--- src/rtl/barrel_controller.sv ---
// rtl/barrel_controller.sv - two-barrel spawn/zig-zag path generator for the collision checker
module barrel_controller #(
  parameter logic [9:0] SPAWN_X       = 10'd40,
  parameter logic [9:0] SPAWN_Y       = 10'd80,
  parameter logic [9:0] RIGHT_EDGE    = 10'd600,
  parameter logic [9:0] ROLL_SPEED    = 10'd2,
  parameter logic [9:0] FALL_SPEED    = 10'd3,
  parameter logic [9:0] PLATFORM_DROP = 10'd80,
  parameter logic [9:0] FLOOR_Y       = 10'd400,
  parameter logic [7:0] SPAWN_PERIOD  = 8'd120,
  parameter logic [9:0] PARK_X        = 10'd1000,
  parameter logic [9:0] PARK_Y        = 10'd1000
) (
  input  logic       Clk,
  input  logic       Reset_n,
  input  logic       frame_tick,
  input  logic       enable,
  input  logic       collision,
  output logic [9:0] barrel1x,
  output logic [9:0] barrel1y,
  output logic [9:0] barrel2x,
  output logic [9:0] barrel2y,
  output logic       barrel1_active,
  output logic       barrel2_active,
  output logic       hit
);

  localparam logic [2:0] IDLE   = 3'd0;
  localparam logic [2:0] ROLL_R = 3'd1;
  localparam logic [2:0] FALL_R = 3'd2;
  localparam logic [2:0] ROLL_L = 3'd3;
  localparam logic [2:0] FALL_L = 3'd4;

  logic [2:0] st [2];
  logic [9:0] px [2];
  logic [9:0] py [2];
  logic [9:0] ty [2];
  logic [7:0] cnt;

  logic       tick;
  logic       any_active;
  logic       take_hit;
  logic       spawn_ready;
  logic [1:0] spawn_sel;

  assign tick        = frame_tick & enable;
  assign any_active  = (st[0] != IDLE) | (st[1] != IDLE);
  assign take_hit    = tick & collision & any_active;
  assign spawn_ready = (cnt == SPAWN_PERIOD - 8'd1);

  // Idle status is sampled before movement, so a despawn this tick cannot be refilled until the next one.
  assign spawn_sel[0] = tick & ~take_hit & spawn_ready & (st[0] == IDLE);
  assign spawn_sel[1] = tick & ~take_hit & spawn_ready & (st[1] == IDLE) & (st[0] != IDLE);

  always_ff @(posedge Clk or negedge Reset_n) begin
    if (!Reset_n) begin
      for (int i = 0; i < 2; i++) begin
        st[i] <= IDLE;
        px[i] <= PARK_X;
        py[i] <= PARK_Y;
        ty[i] <= PARK_Y;
      end
      cnt <= 8'd0;
      hit <= 1'b0;
    end else begin
      hit <= take_hit;
      if (take_hit) begin
        for (int i = 0; i < 2; i++) begin
          st[i] <= IDLE;
          px[i] <= PARK_X;
          py[i] <= PARK_Y;
        end
        cnt <= 8'd0;
      end else if (tick) begin
        for (int i = 0; i < 2; i++) begin
          case (st[i])
            IDLE: begin
              if (spawn_sel[i]) begin
                st[i] <= ROLL_R;
                px[i] <= SPAWN_X;
                py[i] <= SPAWN_Y;
              end
            end
            ROLL_R: begin
              // Thresholds are compared against pre-subtracted constants so nothing wraps.
              if (px[i] >= RIGHT_EDGE - ROLL_SPEED) begin
                px[i] <= RIGHT_EDGE;
                ty[i] <= py[i] + PLATFORM_DROP;
                st[i] <= FALL_R;
              end else begin
                px[i] <= px[i] + ROLL_SPEED;
              end
            end
            ROLL_L: begin
              if (px[i] <= SPAWN_X + ROLL_SPEED) begin
                px[i] <= SPAWN_X;
                ty[i] <= py[i] + PLATFORM_DROP;
                st[i] <= FALL_L;
              end else begin
                px[i] <= px[i] - ROLL_SPEED;
              end
            end
            FALL_R, FALL_L: begin
              if (py[i] >= ty[i] - FALL_SPEED) begin
                if (ty[i] >= FLOOR_Y) begin
                  st[i] <= IDLE;
                  px[i] <= PARK_X;
                  py[i] <= PARK_Y;
                end else begin
                  py[i] <= ty[i];
                  st[i] <= (st[i] == FALL_R) ? ROLL_L : ROLL_R;
                end
              end else begin
                py[i] <= py[i] + FALL_SPEED;
              end
            end
            default: begin
              st[i] <= IDLE;
              px[i] <= PARK_X;
              py[i] <= PARK_Y;
            end
          endcase
        end
        if (spawn_ready) begin
          if (spawn_sel != 2'b00) cnt <= 8'd0;
        end else begin
          cnt <= cnt + 8'd1;
        end
      end
    end
  end

  assign barrel1x       = px[0];
  assign barrel1y       = py[0];
  assign barrel2x       = px[1];
  assign barrel2y       = py[1];
  assign barrel1_active = (st[0] != IDLE);
  assign barrel2_active = (st[1] != IDLE);

endmodule
--- config.mk ---
export PLATFORM = ihp-sg13g2
export DESIGN_NAME = barrel_controller
export DESIGN_NICKNAME = d
export VERILOG_FILES = /design/src/rtl/barrel_controller.sv
export SDC_FILE = /design/constraint.sdc
export NUM_CORES = 1
export LEC_CHECK = 0
export ABC_AREA = 1
export BUFFER_PORTS_ARGS = -buffer_cell sg13g2_buf_2
export CAP_MARGIN = 15
export CORE_AREA = 20 20 148 151
export CTS_BUF_LIST = sg13g2_buf_4
export DETAILED_ROUTE_END_ITERATION = 8
export DIE_AREA = 0 0 168 171
export GPL_ROUTABILITY_DRIVEN = 0
export PLACE_DENSITY = 0.82
export SLEW_MARGIN = 20
export SYNTH_ARGS = -nofsm -noshare
export SYNTH_HDL_FRONTEND = slang
export SYNTH_SLANG_ARGS = --single-unit
export TNS_END_PERCENT = 1
--- constraint.sdc ---
create_clock -name Clk -period 1.8 [get_ports Clk]
set_clock_uncertainty 0.1 [all_clocks]
set_input_delay 0.09 -clock Clk [delete_from_list [all_inputs] [get_ports Clk]]
set_output_delay 0.09 -clock Clk [all_outputs]
set_load 0.05 [all_outputs]
--- ihp-sg13g2_excerpts/config.mk ---
# From ihp-sg13g2/config.mk (excerpt)
# A value set with ?= is a default, which the design's own settings replace.
export DONT_USE_CELLS += \
sg13g2_lgcp_1 \
sg13g2_sighold \
sg13g2_slgcp_1 \
sg13g2_dfrbp_2
export IO_PLACER_V ?= Metal2
export IO_PLACER_H ?= Metal3
export MIN_ROUTING_LAYER    ?= Metal2
export MAX_ROUTING_LAYER    ?= Metal5
--- ihp-sg13g2_excerpts/tech.lef ---
# From ihp-sg13g2/lef/sg13g2_tech.lef (excerpt)
LAYER Metal2
  TYPE ROUTING ;
  DIRECTION VERTICAL ;
  PITCH 0.48 ;
  WIDTH 0.20 ;
END Metal2
LAYER Metal3
  TYPE ROUTING ;
  DIRECTION HORIZONTAL ;
  PITCH 0.42 ;
  WIDTH 0.20 ;
END Metal3
LAYER Metal4
  TYPE ROUTING ;
  DIRECTION VERTICAL ;
  PITCH 0.48 ;
  WIDTH 0.20 ;
END Metal4
LAYER Metal5
  TYPE ROUTING ;
  DIRECTION HORIZONTAL ;
  PITCH 0.42 ;
  WIDTH 0.20 ;
END Metal5
# From ihp-sg13g2/lef/sg13g2_stdcell.lef (excerpt)
SITE CoreSite
  CLASS CORE ;
  SIZE 0.48 BY 3.78 ;
END CoreSite
--- ihp-sg13g2_excerpts/setRC.tcl ---
# From ihp-sg13g2/setRC.tcl (excerpt)
# Resistance in kohm and capacitance in pF, per um of wire. Final timing uses extracted values instead.
set_layer_rc -layer Metal2 -resistance 2.53519E-03 -capacitance 1.69121E-04
set_layer_rc -layer Metal3 -resistance 1.54329E-03 -capacitance 1.82832E-04
set_layer_rc -layer Metal4 -resistance 6.31424E-04 -capacitance 1.66454E-04
set_layer_rc -layer Metal5 -resistance 6.84051E-04 -capacitance 8.57431E-05
set_wire_rc -signal -resistance 2.07259E-03 -capacitance 1.73072E-04
set_wire_rc -clock -resistance 2.48603E-03 -capacitance 1.44812E-04
--- ihp-sg13g2_excerpts/cells.lib ---
/* An excerpt, not the whole library; the values are those that the flow read. Cells: for some kinds
   of gate, the type with the most total area after synthesis of the first run. It also covers part
   of the worst setup path after layout of the first run. Delay tables are given for some arcs of
   that path, cut to the rows and columns near its slews and loads. The other tables are samples,
   cut to their first index points. Everything else is left out. */
/* ihp-sg13g2/lib/sg13g2_stdcell_typ_1p20V_25C.lib */
library (sg13g2_stdcell_typ_1p20V_25C) {
  delay_model : table_lookup;
  capacitive_load_unit (1,pf);
  leakage_power_unit : "1pW";
  time_unit : "1ns";
  voltage_unit : "1V";
  nom_temperature : 25;
  nom_voltage : 1.2;
  operating_conditions (sg13g2_stdcell_typ_1p20V_25C) {
    process : 1;
    temperature : 25;
    voltage : 1.2;
  }
  power_lut_template (POWER_7x7ds1) {
    variable_1 : input_transition_time;
    variable_2 : total_output_net_capacitance;
  }
  lu_table_template (TIMING_DELAY_7x7ds1) {
    variable_1 : input_net_transition;
    variable_2 : total_output_net_capacitance;
  }
  power_lut_template (passive_POWER_7x1ds1) {
    variable_1 : input_transition_time;
  }
  cell (sg13g2_buf_8) {
    area : 23.5872;
    pin (X) {
      direction : "output";
      function : "A";
      max_capacitance : 2.4;
      timing () {
        related_pin : "A";
        timing_sense : positive_unate;
        timing_type : combinational;
        cell_rise (TIMING_DELAY_7x7ds1) {
          index_1 ("0.0186, 0.0966, 0.174");
          index_2 ("0.001, 0.1872, 0.312");
          values ( \
            "0.0558704, 0.128711, 0.172578", \
            "0.0936785, 0.167695, 0.211413", \
            "0.118276, 0.194256, 0.23788" \
          );
        }
      }
    }
    pin (A) {
      direction : "input";
      capacitance : 0.00856578;
    }
  }
  cell (sg13g2_dfrbpq_1) {
    area : 48.9888;
    cell_leakage_power : 510.516;
    pin (Q) {
      direction : "output";
      function : "IQ";
      max_capacitance : 0.3;
    }
    pin (CLK) {
      direction : "input";
      capacitance : 0.00276968;
      internal_power () {
        rise_power (passive_POWER_7x1ds1) {
          index_1 ("0.0186, 0.0966, 0.174");
          values ( \
            "0.0110468, 0.0106605, 0.0106869" \
          );
        }
      }
    }
    pin (D) {
      direction : "input";
      capacitance : 0.00141962;
    }
    pin (RESET_B) {
      direction : "input";
      capacitance : 0.00508666;
    }
    ff (IQ,IQN) {
      clear : "RESET_B'";
      clocked_on : "CLK";
      next_state : "D";
    }
  }
  cell (sg13g2_dfrbpq_2) {
    area : 50.8032;
    pin (Q) {
      direction : "output";
      function : "IQ";
      max_capacitance : 0.6;
      timing () {
        related_pin : "CLK";
        timing_sense : non_unate;
        timing_type : rising_edge;
        cell_fall (TIMING_DELAY_7x7ds1) {
          index_1 ("0.0186, 0.0966");
          index_2 ("0.001, 0.0468");
          values ( \
            "0.166796, 0.229169", \
            "0.204373, 0.266674" \
          );
        }
      }
    }
    pin (CLK) {
      direction : "input";
      capacitance : 0.00277906;
    }
    pin (D) {
      direction : "input";
      capacitance : 0.00142328;
    }
    pin (RESET_B) {
      direction : "input";
      capacitance : 0.00513072;
    }
    ff (IQ,IQN) {
      clear : "RESET_B'";
      clocked_on : "CLK";
      next_state : "D";
    }
  }
  cell (sg13g2_inv_1) {
    area : 5.4432;
    cell_leakage_power : 63.0032;
    pin (Y) {
      direction : "output";
      function : "!(A)";
      max_capacitance : 0.3;
      timing () {
        related_pin : "A";
        timing_sense : negative_unate;
        timing_type : combinational;
        cell_fall (TIMING_DELAY_7x7ds1) {
          index_1 ("0.0186, 0.0966, 0.174");
          index_2 ("0.001, 0.0234, 0.039");
          values ( \
            "0.0198838, 0.0721482, 0.106608", \
            "0.0396842, 0.11785, 0.155482", \
            "0.0504068, 0.151895, 0.196172" \
          );
        }
      }
    }
    pin (A) {
      direction : "input";
      capacitance : 0.00286745;
    }
  }
  cell (sg13g2_nand2_1) {
    area : 7.2576;
    cell_leakage_power : 81.2456;
    pin (Y) {
      direction : "output";
      function : "!(A*B)";
      max_capacitance : 0.3;
      timing () {
        related_pin : "A";
        timing_sense : negative_unate;
        timing_type : combinational;
        cell_rise (TIMING_DELAY_7x7ds1) {
          index_1 ("0.0186, 0.0966, 0.174");
          index_2 ("0.001, 0.0234");
          values ( \
            "0.022718, 0.0868603", \
            "0.0437056, 0.129513", \
            "0.0541793, 0.163308" \
          );
        }
      }
      internal_power () {
        related_pin : "B";
        rise_power (POWER_7x7ds1) {
          index_1 ("0.0186, 0.0966");
          index_2 ("0.001, 0.0234");
          values ( \
            "0.00191815, 0.00206323", \
            "0.00176814, 0.00192937" \
          );
        }
      }
    }
    pin (A) {
      direction : "input";
      capacitance : 0.00288593;
    }
    pin (B) {
      direction : "input";
      capacitance : 0.00297812;
    }
  }
  cell (sg13g2_nor2_1) {
    area : 7.2576;
    cell_leakage_power : 82.9235;
    pin (Y) {
      direction : "output";
      function : "!(A+B)";
      max_capacitance : 0.3;
    }
    pin (A) {
      direction : "input";
      capacitance : 0.00304068;
    }
    pin (B) {
      direction : "input";
      capacitance : 0.00291906;
    }
  }
  cell (sg13g2_nor2b_2) {
    area : 12.7008;
    pin (Y) {
      direction : "output";
      function : "!(A+!B_N)";
      max_capacitance : 0.6;
      timing () {
        related_pin : "A";
        timing_sense : negative_unate;
        timing_type : combinational;
        cell_rise (TIMING_DELAY_7x7ds1) {
          index_1 ("0.0186, 0.0966");
          index_2 ("0.001, 0.0468, 0.078");
          values ( \
            "0.0307219, 0.166918, 0.257092", \
            "0.0513053, 0.202243, 0.292557" \
          );
        }
      }
    }
    pin (A) {
      direction : "input";
      capacitance : 0.00567165;
    }
    pin (B_N) {
      direction : "input";
      capacitance : 0.00268047;
    }
  }
  cell (sg13g2_xnor2_1) {
    area : 14.5152;
    cell_leakage_power : 194.767;
    pin (Y) {
      direction : "output";
      function : "!(A^B)";
      max_capacitance : 0.3;
      timing () {
        related_pin : "B";
        timing_sense : non_unate;
        timing_type : combinational;
        cell_rise (TIMING_DELAY_7x7ds1) {
          index_1 ("0.0186, 0.0966, 0.174");
          index_2 ("0.001, 0.0234");
          values ( \
            "0.04714, 0.18021", \
            "0.0754391, 0.216223", \
            "0.0931871, 0.250497" \
          );
        }
      }
    }
    pin (A) {
      direction : "input";
      capacitance : 0.00562179;
    }
    pin (B) {
      direction : "input";
      capacitance : 0.00508831;
    }
  }
}
### Word level (Yosys, flattened, before mapping)

Index checks and enable logic that the tools add are counted.

* register bits after elaboration: 75
* input port bits: 5
* output and inout port bits: 43

* add/subtract/negate cells: 11
* magnitude comparators: 8
* eq/ne operators: 26
* multiplexer cells: 50
* bitwise gates (word level): 10
* reduce and logical (&&, ||, !) cells: 21

Operators with widths (number)
* $mux 10: 20
* $mux 20: 4
* $pmux 10 s4: 2
* $pmux 10 s3: 2
* $add 10x2->10 const B: 4
* $pmux 10 s2: 2
* $sub 10x2->10 const B: 4
* $mux 8: 4
* $ne 3x3->1 const B: 10
* $mux 3: 8
* $pmux 3 s4: 2
* $add 10x7->10 const B: 2
* $ge 10x10->1: 2
* $ge 10x10->1 const B: 2
* $ge 10x9->1 const B: 2
* $le 10x6->1 const B: 2
* $reduce_and 5->1: 4
* $eq 3x2->1 const B: 4
* $mux 6: 2
* $add 8x1->8 const B: 1
* $and 1x1->1: 8
* $eq 8x7->1 const B: 1
* $mux 2: 4
* $ne 2x2->1 const B: 4
* 13 further kinds: 26

### Logic depth before layout (Yosys ltp)

Gate-level depths: netlist of the first run.

* depth after elaboration: 13
* depth in mapped cells: 20
* depth with buffers taken out: 19

### Worst setup path before layout of the first run

OpenSTA, ideal clock, no wires.

* path type: reg2reg
* start point: reg py, in the netlist barrel2y[1]
* end point: reg px, in the netlist barrel2x[1]
* arrival: 1.465 ns
* path slack: 0.108 ns
* cell stages (with the launch flop): 20
* path through: dfrbpq_1 buf_1 o21ai_1 nand2_1 o21ai_1 nand3_1 nand2_1 nand2_1 nand2_1 nand2_1 nand2_1 nand2_2 nand2_2 buf_8 nand2_2 nand3_1 buf_4 buf_16 nand2_1 o21ai_1

* cells in the longest elaborated chain, start to end: 3

RTL lines
* start, declared: line 36 `logic [9:0] py [2];`
* start signal, assigned by index: line 110 `py[i] <= ty[i];`
* start signal, assigned by index: line 114 `py[i] <= py[i] + FALL_SPEED;`
* $ge 10x10->1: line 104 `if (py[i] >= ty[i] - FALL_SPEED) begin`
* $ne 3x3->1 (no line)
* $reduce_and 4->1 (no line)
* end signal, assigned by index: line 91 `px[i] <= px[i] + ROLL_SPEED;`
* end signal, assigned by index: line 100 `px[i] <= px[i] - ROLL_SPEED;`
* end, declared: line 35 `logic [9:0] px [2];`

No other way between the ends.
A chain may end at the register's enable or synchronous reset.

### Final worst setup path of the first run

* start point: reg ty[11] (netlist name)
* end point: reg px, in the netlist barrel1x[8]

* cells in the longest elaborated chain, start to end: 4

RTL lines
* start, declared: line 37 `logic [9:0] ty [2];`
* start signal, assigned by index: line 88 `ty[i] <= py[i] + PLATFORM_DROP;`
* start signal, assigned by index: line 97 `ty[i] <= py[i] + PLATFORM_DROP;`
* $sub 10x2->10: line 104
* $ge 10x10->1: line 104
* $ne 3x3->1 (no line)
* $reduce_and 4->1 (no line) (*)

Every way passes the cells marked *; elsewhere a longest branch is shown, timed or not.

### Use of the excerpt's cells after synthesis of the first run

Cells by type
* dfrbpq_1: number 73, area 3576.2 µm²
* nand2_1: number 196, area 1422.5 µm²
* nor2_1: number 92, area 667.7 µm²
* inv_1: number 108, area 587.9 µm²
* xnor2_1: number 38, area 551.6 µm²
* buf_8: number 4, area 94.3 µm²
* nor2b_2: number 2, area 25.4 µm²
* types not in the excerpt (26): number 290, area 2792.1 µm²
* total: number 803, area 9717.7 µm²

### Cell delays on the worst setup path of the routed design of the first run

Extracted parasitics: loads include the wires, and delays are computed at the effective capacitance, not at the whole load.

* path type: reg2reg
* launch clock arrival: 0.2838 ns

Arc by arc
* dfrbpq_2: timing arc CLK to Q, edge in and out rise to fall, wire delay to the input 0.0000 ns, input transition 0.0402 ns, output load 0.0229 pF, arc delay 0.2068 ns
* nand2_2: timing arc B to Y, edge in and out fall to rise, wire delay to the input 0.0004 ns, input transition 0.0477 ns, output load 0.0181 pF, arc delay 0.0607 ns
* nand3_1: timing arc C to Y, edge in and out rise to fall, wire delay to the input 0.0002 ns, input transition 0.0527 ns, output load 0.0089 pF, arc delay 0.1168 ns
* buf_2: timing arc A to X, edge in and out fall to fall, wire delay to the input 0.0000 ns, input transition 0.0975 ns, output load 0.0149 pF, arc delay 0.1166 ns
* nor2_2: timing arc A to Y, edge in and out fall to rise, wire delay to the input 0.0002 ns, input transition 0.0368 ns, output load 0.0130 pF, arc delay 0.0816 ns
* inv_2: timing arc A to Y, edge in and out rise to fall, wire delay to the input 0.0001 ns, input transition 0.0856 ns, output load 0.0136 pF, arc delay 0.0534 ns
* nor2_2: timing arc A to Y, edge in and out fall to rise, wire delay to the input 0.0001 ns, input transition 0.0371 ns, output load 0.0156 pF, arc delay 0.0894 ns
* xnor2_1: timing arc B to Y, edge in and out rise to rise, wire delay to the input 0.0002 ns, input transition 0.0876 ns, output load 0.0099 pF, arc delay 0.1276 ns
* inv_1: timing arc A to Y, edge in and out rise to fall, wire delay to the input 0.0001 ns, input transition 0.1143 ns, output load 0.0074 pF, arc delay 0.0659 ns
* a22oi_1: timing arc A2 to Y, edge in and out fall to rise, wire delay to the input 0.0001 ns, input transition 0.0451 ns, output load 0.0066 pF, arc delay 0.1046 ns
* nand2_2: timing arc A to Y, edge in and out rise to fall, wire delay to the input 0.0001 ns, input transition 0.0980 ns, output load 0.0213 pF, arc delay 0.1025 ns
* nand3_1: timing arc A to Y, edge in and out fall to rise, wire delay to the input 0.0004 ns, input transition 0.0839 ns, output load 0.0151 pF, arc delay 0.0957 ns
* inv_1: timing arc A to Y, edge in and out rise to fall, wire delay to the input 0.0002 ns, input transition 0.0960 ns, output load 0.0097 pF, arc delay 0.0697 ns
* nor2b_2: timing arc A to Y, edge in and out fall to rise, wire delay to the input 0.0001 ns, input transition 0.0494 ns, output load 0.0225 pF, arc delay 0.1053 ns
* buf_8: timing arc A to X, edge in and out rise to rise, wire delay to the input 0.0004 ns, input transition 0.1101 ns, output load 0.0292 pF, arc delay 0.1092 ns
* nand3_1: timing arc A to Y, edge in and out rise to fall, wire delay to the input 0.0003 ns, input transition 0.0313 ns, output load 0.0038 pF, arc delay 0.0655 ns
* nand2_1: timing arc A to Y, edge in and out fall to rise, wire delay to the input 0.0000 ns, input transition 0.0653 ns, output load 0.0042 pF, arc delay 0.0465 ns

* arrival: 1.9045 ns
* data required time: 1.8689 ns
* path slack: -0.0356 ns

==> flow_metrics.py, run 1 <==
metrics = {
    "run_status": {
        "outcome": "finished with violations",
        "violations": "max-fanout violations, negative setup slack",
    },
    "yosys": {
        "synthesis.area_um2": 9720,
        "netlist_instances": 803,
        "synth-simple-area-share_pct": 35.1,
        "synth_top_area_cell": "dfrbpq_1",
        "synth_xor_area_share_pct": 5.97,
        "synth_comb_area_leader": "simple AND/OR/NAND/NOR gates",
        "ys_warn_count": 1,
        "muxShareOfSynthArea_pct": 0,
        "synthFlopType": "dfrbpq_1",
        "yosysMostFrequentCell": "nand2_1",
        "synth-seq-cells": 73,
        "synth_common_cells": "196 x nand2_1, 108 x inv_1, 92 x nor2_1",
        "ys_seq_area_share_pct": 36.8,
        "avgSynthCellArea_um2": 12.1,
        "ys_types": 33,
        "synth_compound_area_share_pct": 11.8,
        "synth_area_leaders": "dfrbpq_1 37%, nand2_1 15%, nor2_1 6.9%",
        "yosysTopAreaCellShare_pct": 36.8,
    },
    "power": {
        "power_density_nw_per_um2": 851,
        "ir_drop_uv": 10600,
        "p_leak_uw": 0.370,
    },
    "place": {
        "dp_slack_ns": -0.0235,
        "dpl.hpwl_um": 15200,
        "port_buffers": 45,
    },
    "timing": {
        "drv_fanout": 1,
        "period_minus_slack_ns": 1.84,
        "fin_ws_ns": -0.0356,
        "tightest_slew_ns": 0.253,
        "slew_headroom_pct": 89.9,
        "fin_crit_sh_pct": 102,
        "tns_ns": -0.304,
        "slew_violations": 0,
        "rsz0062_at_grt": "true",
        "setup_viol": 12,
        "max_freq_ghz": 0.545,
        "final_hold_viol_count": 0,
    },
    "global_route": {
        "metal4_usage_pct": 0.129,
        "track_usage_pct": 9.18,
        "grt_max_degree": 17,
        "grt_use_metal3_pct": 12.8,
        "grt_pass1_wl_um": 31400,
        "grt_pass1_vias": 5264,
        "gr-total-overflow": 0,
        "antenna_found_initial": 0,
        "grt_use_metal2_pct": 25.5,
        "grt.busiest_layer": "Metal2",
    },
    "route": {
        "dr.pass1.iters": 5,
        "drt-initial-drc-count": 396,
        "wl_um": 20100,
        "drc_errors": 0,
        "avgViaCountPerCell": 6.25,
        "vias": 5781,
        "wl_per_cell_um": 21.7,
        "postRouteAntennaNets": 0,
    },
    "die": {
        "coreArea_um2": 15900,
        "fp-row-count": 33,
        "initial_core_util_pct": 61.0,
        "boundaryPins": 48,
        "die_h_um": 171,
        "die_x_um": 168,
        "die_area_um2": 28700,
        "nWellTaps": 0,
    },
    "hold_path": {
        "hp-class": "input pin to flop",
    },
    "setup_path": {
        "path_common_cell": "nand3_1",
        "crit_chain": "nand2_2 > nand3_1 > buf_2 > nor2_2 > inv_2 > nor2_2 > xnor2_1 > inv_1 > a22oi_1 > nand2_2 > nand3_1 > inv_1 > nor2b_2 > buf_8 > nand3_1 > nand2_1",
        "cp_slowest_cell": "dfrbpq_2",
        "end_kind": "flop",
        "cp_max_fo": 7,
        "path_class": "flop to flop",
        "required_ns": 1.87,
        "worstPathArrival_ns": 1.90,
        "slowest_delay_ns": 0.21,
        "cp-start-kind": "flop",
    },
    "layout": {
        "nets": 925,
        "area_growth_pct": 11.5,
        "fillerInstances": 810,
        "antenna_cells": 0,
        "final_util_pct": 68.1,
        "drive_gt1_share_pct": 14.5,
    },
    "clocking": {
        "clockBufferDepth": 2,
        "clk_latency_ns": 0.29,
        "cts.sinks": 73,
        "tritoncts": "done",
        "htreeDepth": 4,
        "clkTransAtPathRegs_ns": 0.04,
        "clockRootBuffer": "buf_4",
        "tritoncts.num_buffers": 17,
    },
    "run": {
        "drv_cap": 0,
    },
}
==> worst max-delay path: cells and delay by family, from the launching register on <==
family / cells / cell delay, ns
XOR/XNOR: 1 / 0.13
AND/OR/NAND/NOR: 9 / 0.78
flip-flops: 1 / 0.21
buffers and inverters: 5 / 0.42
AO/OA/AOI/OAI: 1 / 0.10
==> layout make-up <==
| type | count | area, um^2 | share of cell area [%] |
|---|---|---|---|
| repair buffers | 127 | 1120 | 10.3 |
| clock buffers | 17 | 247 | 2.28 |
| clock inverters | 7 | 38.1 | 0.352 |
| inverters | 115 | 651 | 6.01 |
| flip-flops and latches | 73 | 3590 | 33.1 |
| tie cells | 2 | 14.5 | 0.134 |
| multi-input cells | 584 | 5180 | 47.8 |
==> metrics by stage <==
step                cells  hold WS [ns]  power [uW]  area [um^2]
floorplan             804        0.0870        7060         9730
global placement      875         0.175        8010        10200
detailed placement    875         0.186        8150        10200
CTS                   902        0.0579        8930        10500
global route          925        0.0976        9850        10800
finish                925        0.0871        9220        10800
==> per-layer routing <==
layer	part of all wire (%)	vias up	wire [um]
Metal2	52	2606	10500
Metal4	8.0	6	1600
Metal3	40	328	7950
Metal1	-	2841	-
Metal5	0.075	-	15
==> what timing repair did <==
item,in CTS,in global routing
gates cloned,0,0
hold buffers,1,0
endpoints found under the setup margin,11,58
setup buffers,2,23
pin swaps,0,16
endpoints found under the hold margin,3,0
gates resized for setup,1,38
==> flip-flops by register name, summed over array words and instances, names as in the netlist <==
register,cells
barrel2x,9
ty,20
barrel1y,10
st,6
barrel2y,10
hit,1
cnt,8
barrel1x,9
==> path summary, 6_finish.rpt <==
| kind | startpoint | end | slack (ns) | cells past startpoint |
|---|---|---|---|---|
| max | ty[11] | barrel1x[8] | -0.04 | 16 |
| min reg2reg | cnt[1] | cnt[1] | 0.20 | 2 |
| min | collision | cnt[0] | 0.09 | 6 |
| min in group asynchronous | Reset_n | ty[5] | 0.29 | 2 |
| max reg2reg | ty[11] | barrel1x[8] | -0.04 | 16 |
| max in group asynchronous | Reset_n | cnt[0] | 0.73 | 5 |
==> logic make-up (layout without fill, tap and decap cells) <==
group                     count (synthesis)  in the layout
xor gates and xnor gates                 40             40
and+or+nand+nor                         424            424
other                                     1              2
AOI/OAI and AO/OA                       120            120
DFF                                      73             73
buffers and inverters                   145            266
==> where the power goes <==
| part | internal [uW] | switching, uW | total (uW) |
|---|---|---|---|
| combinational | 1670 | 3060 | 4740 |
| clock | 355 | 396 | 752 |
| sequential | 3210 | 521 | 3730 |
==> cells in the final DEF (no fill, tap or decap), types with 20 or more instances in the layout <==
cell	count
nand2_1	189
inv_1	112
nor2_1	91
dfrbpq_1	67
buf_1	61
buf_2	59
nand3_1	57
o21ai_1	54
a21oi_1	49
xnor2_1	38
nor3_1	20
Note: power is estimated with default switching activity, not from simulation.
==> run 2: changes to the inputs <==
--- a/config.mk
+++ b/config.mk
@@ -6,14 +6,15 @@
 export NUM_CORES = 1
 export LEC_CHECK = 0
 export ABC_AREA = 1
+export ABC_CLOCK_PERIOD_IN_PS = 1800
 export BUFFER_PORTS_ARGS = -buffer_cell sg13g2_buf_2
 export CAP_MARGIN = 15
-export CORE_AREA = 20 20 148 151
+export CORE_AREA = 20 20 165 168
 export CTS_BUF_LIST = sg13g2_buf_4
 export DETAILED_ROUTE_END_ITERATION = 8
-export DIE_AREA = 0 0 168 171
+export DIE_AREA = 0 0 185 188
 export GPL_ROUTABILITY_DRIVEN = 0
-export PLACE_DENSITY = 0.82
+export PLACE_DENSITY = 0.66
 export SLEW_MARGIN = 20
 export SYNTH_ARGS = -nofsm -noshare
 export SYNTH_HDL_FRONTEND = slang
==> run 2 against run 1 <==
Die area up 21%. Critical endpoint is now barrel2x[5]. Power fell by 1.3%. Via count fell by 5.8%. Maximum frequency grew 2.3%. The run ends with max-fanout violations unresolved. Wire length decreased by 1.8%. Sequential share of layout area grew 0.13 points. Clock power decreased by 0.8%. Worst hold slack improved by 0.059 ns. First-iteration DRC count decreased by 28%. Register-to-register slack improved by 0.04 ns. Largest cell class unchanged. Highest routed layer unchanged. Sequential power decreased by 2%. Global-route usage down 1.5 points.
==> flow_metrics.py, run 2 (synthesis results as in run 1) <==
metrics = {
    "run_status": {
        "outcome": "finished with violations",
        "violations": "max-fanout violations",
    },
    "clocking": {
        "clockRootBuffer": "buf_4",
        "clk_latency_ns": 0.29,
        "clkTransAtPathRegs_ns": 0.04,
        "tritoncts.num_buffers": 17,
        "cts.sinks": 73,
        "htreeDepth": 4,
        "tritoncts": "done",
        "clockBufferDepth": 2,
    },
    "layout": {
        "layout_commonest_cell": "nand2_1",
        "antenna_cells": 0,
        "layout_common_cells": "187 x nand2_1, 113 x inv_1, 91 x nor2_1",
        "largest_reg_flops": 20,
        "seq_area_um2": 3590,
        "multi_input_area_um2": 5180,
        "fillerInstances": 1287,
        "max_flop_register": "ty",
        "area_growth_pct": 11.2,
        "nets": 928,
        "drive_gt1_share_pct": 14.8,
    },
    "timing": {
        "period_minus_slack_ns": 1.79,
        "drv_fanout": 1,
        "tns_ns": 0,
        "tightest_slew_ns": 0.242,
        "final_hold_viol_count": 0,
        "max_freq_ghz": 0.557,
        "rsz0062_at_grt": "true",
        "setup_viol": 0,
        "fin_crit_sh_pct": 99.7,
        "slew_headroom_pct": 90.3,
        "slew_violations": 0,
    },
    "run": {
        "drv_cap": 0,
    },
    "setup_path": {
        "path_class": "flop to flop",
        "required_ns": 1.85,
        "cp_max_fo": 7,
        "cp_num_buf_inv": 2,
        "cp-start-kind": "flop",
        "r2r_slack_ns": 0.006,
        "slowest_delay_ns": 0.20,
        "cp_slowest_cell": "dfrbpq_2",
        "cp_top_family": "simple AND/OR/NAND/NOR gates",
        "cp.depth": 17,
        "worstPathArrival_ns": 1.85,
        "end_kind": "flop",
        "crit_chain": "nand2_2 > buf_1 > xnor2_1 > o21ai_1 > nand3_1 > nand2_1 > nand2_1 > nand2_1 > nand2_1 > nand2_2 > nand2_2 > nand2_2 > nand2_2 > nand3_1 > buf_2 > nand2_1 > o21ai_1",
        "rr_worst_depth": 17,
    },
    "place": {
        "dpl.hpwl_um": 15700,
        "port_buffers": 45,
    },
    "global_route": {
        "track_usage_pct": 7.70,
        "grt_pass1_wl_um": 32100,
        "gr-total-overflow": 0,
        "antenna_found_initial": 0,
        "grt_pass1_vias": 5361,
        "grt_max_degree": 17,
    },
    "route": {
        "wl_um": 19700,
        "dr.pass1.iters": 4,
        "postRouteAntennaNets": 0,
        "avgViaCountPerCell": 5.87,
        "drc_errors": 0,
        "wl_per_cell_um": 21.3,
        "vias": 5446,
        "drt-initial-drc-count": 287,
    },
    "power": {
        "power_density_nw_per_um2": 842,
        "power_uw": 9100,
        "p_leak_uw": 0.655,
        "ir_drop_uv": 15900,
    },
    "die": {
        "fp-row-count": 38,
        "die_x_um": 185,
        "nWellTaps": 0,
        "coreArea_um2": 20800,
        "initial_core_util_pct": 46.8,
        "die_h_um": 188,
        "boundaryPins": 48,
        "die_area_um2": 34800,
    },
    "hold_path": {
        "holdPathStages": 6,
        "hp-class": "input pin to flop",
    },
}
[run 2: worst paths after layout]
check | start | to
max | ty[1] | barrel2x[5]
min | collision | hit
max reg2reg | ty[1] | barrel2x[5]
min reg2reg | cnt[1] | cnt[1]
max in group asynchronous | Reset_n | barrel1x[1]
min in group asynchronous | Reset_n | ty[17]
[run 2: per-stage QoR]
| stage | setup WS, ns | cells | utilization (%) | cell area, um^2 | hold slack, ns |
|---|---|---|---|---|---|
| 2_1_floorplan | 0.108 | 804 | - | 9730 | 0.0870 |
| 3_3_place_gp | -0.0257 | 886 | 49.5 | 10300 | 0.178 |
| 3_5_place_dp | -0.0344 | 886 | 49.5 | 10300 | 0.181 |
| 4_1_cts | 0.0229 | 915 | 51.1 | 10600 | 0.135 |
| 5_1_grt | -0.120 | 928 | 52.1 | 10800 | 0.163 |
| 6_report | 0.00606 | 928 | 52.1 | 10800 | 0.146 |
[run 2: where the power goes]
| part | internal (uW) | switching, uW | total [uW] |
|---|---|---|---|
| combinational | 1620 | 3060 | 4680 |
| sequential | 3210 | 462 | 3670 |
| clock | 356 | 390 | 746 |
| total | 5190 | 3920 | 9100 |
[run 2: area by class of cell]
type	instances	share of cell area, %
Multi-Input combinational cell	584	48.0
Inverter	115	6.01
Timing Repair Buffer	130	10.0
Tie cell	2	0.134
Sequential cell	73	33.2
Clock buffer	17	2.28
Clock inverter	7	0.353
[run 2: routing by layer]
metal	vias up	global-route usage [%]	routed length (um)
Metal1	2848	-	-
Metal2	2444	19.6	10700
Metal3	152	11.4	8230
Metal4	2	0.685	807
Metal5	-	0	8
[run 2: repair_timing]
item,CTS,global route
pin swaps,0,19
setup endpoints to repair,9,62
endpoints found under the hold margin,3,0
hold buffers,1,0
setup buffers,4,14
gates resized for setup,0,38
[run 2: tightest hold or removal path, delay by kind of cell]
| family | cells | cell delay [ns] |
|---|---|---|
| AOI/OAI and AO/OA | 1 | 0.04 |
| and+or+nand+nor | 1 | 0.04 |
| buffers and inverters | 4 | 0.31 |
==> run 3: changes to the inputs <==
--- a/config.mk
+++ b/config.mk
@@ -6,8 +6,8 @@
 export NUM_CORES = 1
 export LEC_CHECK = 0
 export ABC_AREA = 1
-export ABC_CLOCK_PERIOD_IN_PS = 1800
-export BUFFER_PORTS_ARGS = -buffer_cell sg13g2_buf_2
+export ABC_CLOCK_PERIOD_IN_PS = 2300
+export BUFFER_PORTS_ARGS = -buffer_cell sg13g2_buf_4
 export CAP_MARGIN = 15
 export CORE_AREA = 20 20 165 168
 export CTS_BUF_LIST = sg13g2_buf_4
==> constraint.sdc (replaced) <==
create_clock -name Clk -period 2.3 [get_ports Clk]
set_clock_uncertainty 0.1 [all_clocks]
set_input_delay 0.115 -clock Clk [delete_from_list [all_inputs] [get_ports Clk]]
set_output_delay 0.115 -clock Clk [all_outputs]
set_load 0.02 [all_outputs]
==> run 3 against run 2 <==
The run still ends with max-fanout violations unresolved. Global-route usage decreased by 0.18 points. Die area unchanged. Largest cell class unchanged. Cell count decreased by 5.6%. Worst setup slack improved by 0.28 ns. Critical path depth decreased by 2. Sequential power decreased by 20%. Worst hold slack improved by 0.043 ns. Sequential share of layout area increased by 0.64 points. Cell area decreased by 2.3%.
==> flow_metrics.py, run 3 (synthesis results as in run 1) <==
metrics = {
    "run_status": {
        "outcome": "finished with violations",
        "violations": "max-fanout violations",
    },
    "setup_path": {
        "path_common_cell": "inv_1",
        "cp_max_fo": 8,
        "required_ns": 2.35,
        "path_class": "flop to flop",
        "cp_slowest_cell": "dfrbpq_1",
        "worstPathArrival_ns": 2.06,
        "cp_top_family": "simple AND/OR/NAND/NOR gates",
        "slowest_delay_ns": 0.24,
        "r2r_start": "st[4]",
        "end_kind": "flop",
        "cp.depth": 15,
        "cp_num_buf_inv": 6,
        "crit_chain": "nor2_2 > inv_1 > nor2_1 > a21oi_1 > nand2_2 > inv_2 > buf_1 > nor2_2 > inv_1 > nor2_1 > inv_1 > nand3_1 > buf_1 > nand2_1 > o21ai_1",
        "cp-start-kind": "flop",
        "rr_worst_depth": 15,
        "reg2reg_to": "barrel2x[1]",
        "r2r_slack_ns": 0.29,
    },
    "power": {
        "power_density_nw_per_um2": 630,
        "power_uw": 6660,
        "p_leak_uw": 0.672,
        "ir_drop_uv": 15100,
    },
    "route": {
        "wl_um": 18900,
        "vias": 5290,
        "avgViaCountPerCell": 6.04,
        "drc_errors": 0,
        "dr.pass1.iters": 4,
        "drt-initial-drc-count": 234,
        "postRouteAntennaNets": 0,
        "wl_per_cell_um": 21.6,
    },
    "timing": {
        "final_hold_viol_count": 0,
        "max_freq_ghz": 0.497,
        "fin_crit_sh_pct": 87.5,
        "slew_headroom_pct": 88.2,
        "tightest_slew_ns": 0.297,
        "rsz0062_at_grt": "false",
        "drv_fanout": 1,
        "setup_viol": 0,
        "period_minus_slack_ns": 2.01,
        "tns_ns": 0,
        "slew_violations": 0,
    },
    "die": {
        "die_x_um": 185,
        "initial_core_util_pct": 46.8,
        "fp-row-count": 38,
        "boundaryPins": 48,
        "coreArea_um2": 20800,
        "die_h_um": 188,
        "die_area_um2": 34800,
        "nWellTaps": 0,
    },
    "layout": {
        "nets": 876,
        "layout_common_cells": "196 x nand2_1, 115 x inv_1, 92 x nor2_1",
        "area_growth_pct": 8.66,
        "fillerInstances": 1282,
        "largest_reg_flops": 20,
        "max_flop_register": "ty",
        "antenna_cells": 0,
        "layout_commonest_cell": "nand2_1",
        "design_area_um2": 10600,
        "drive_gt1_share_pct": 10.8,
    },
    "hold_path": {
        "holdPathStages": 2,
        "worstHoldEndpoint": "cnt[1]",
        "min_from": "cnt[1]",
        "hp-class": "flop to flop",
    },
    "clocking": {
        "clkTransAtPathRegs_ns": 0.04,
        "ctsResizeCount": 0,
        "tritoncts.num_buffers": 17,
        "tritoncts": "done",
        "clockRootBuffer": "buf_4",
        "clk_latency_ns": 0.28,
        "cts.sinks": 73,
        "htreeDepth": 4,
        "clockBufferDepth": 2,
        "postCtsSetupRepairBufs": 0,
    },
    "global_route": {
        "grt_max_degree": 17,
        "grt_pass1_wl_um": 31100,
        "gr-total-overflow": 0,
        "grt_use_metal3_pct": 11.0,
        "grt_use_metal2_pct": 19.9,
        "track_usage_pct": 7.51,
        "metal4_usage_pct": 0.140,
        "grt_pass1_vias": 5093,
        "grt.busiest_layer": "Metal2",
        "antenna_found_initial": 0,
    },
    "run": {
        "drv_cap": 0,
    },
    "place": {
        "placed_area_um2": 10300,
        "port_buffers": 45,
        "dpl.hpwl_um": 15200,
    },
}
run 3: how the worst max path moves through the flow:
| stage | start | to |
|---|---|---|
| final | st[4] | barrel2x[1] |
| after global routing | st[4] | ty[6] |
| after CTS | st[4] | barrel1x[6] |
| after detailed placement | st[4] | barrel1x[6] |
| after global placement | st[4] | barrel2x[3] |
| after floorplan | ty[0] | barrel2x[1] |
run 3: cell type report:
class	instances	area (um^2)	share of cell area, %
clock inverter	7	38.1	0.361
clock buffer	17	247	2.34
timing repair buffer	78	905	8.57
inverter	115	642	6.08
sequential	73	3580	33.9
multi-input combinational	584	5140	48.6
tie	2	14.5	0.137
run 3: through the flow:
| stage | cells | utilization [%] | hold slack, ns | worst slack, ns |
|---|---|---|---|---|
| global placement | 851 | 49.4 | 0.181 | 0.335 |
| detailed placement | 851 | 49.4 | 0.179 | 0.290 |
| finish | 876 | 50.9 | 0.189 | 0.287 |
| global route | 876 | 50.9 | 0.215 | 0.122 |
| CTS | 876 | 50.9 | 0.190 | 0.290 |
| floorplan | 804 | - | 0.112 | 0.685 |
run 3: per-layer routing:
metal | wire [um] | up-vias | part of all wire [%]
Metal5 | 0 | - | 0
Metal4 | 832 | 0 | 4.4
Metal3 | 7880 | 151 | 42
Metal2 | 10200 | 2391 | 54
Metal1 | - | 2748 | -
run 3: report_power, final:
part | switching [uW] | internal, uW
clock | 298 | 278
combinational | 1930 | 1230
sequential | 416 | 2500
run 3: worst register-to-register path, delay by kind of cell (launching register included):
kind                   cells  stage delay, ns
and+or+nand+nor            7            0.79
buffers and inverters      6            0.62
DFF                        1            0.24
AOI/OAI and AO/OA          2            0.16
run 3: repair_timing:
item,CTS,global route
hold buffers,1,0
endpoints found under the hold margin,2,0
setup endpoints to repair,0,0
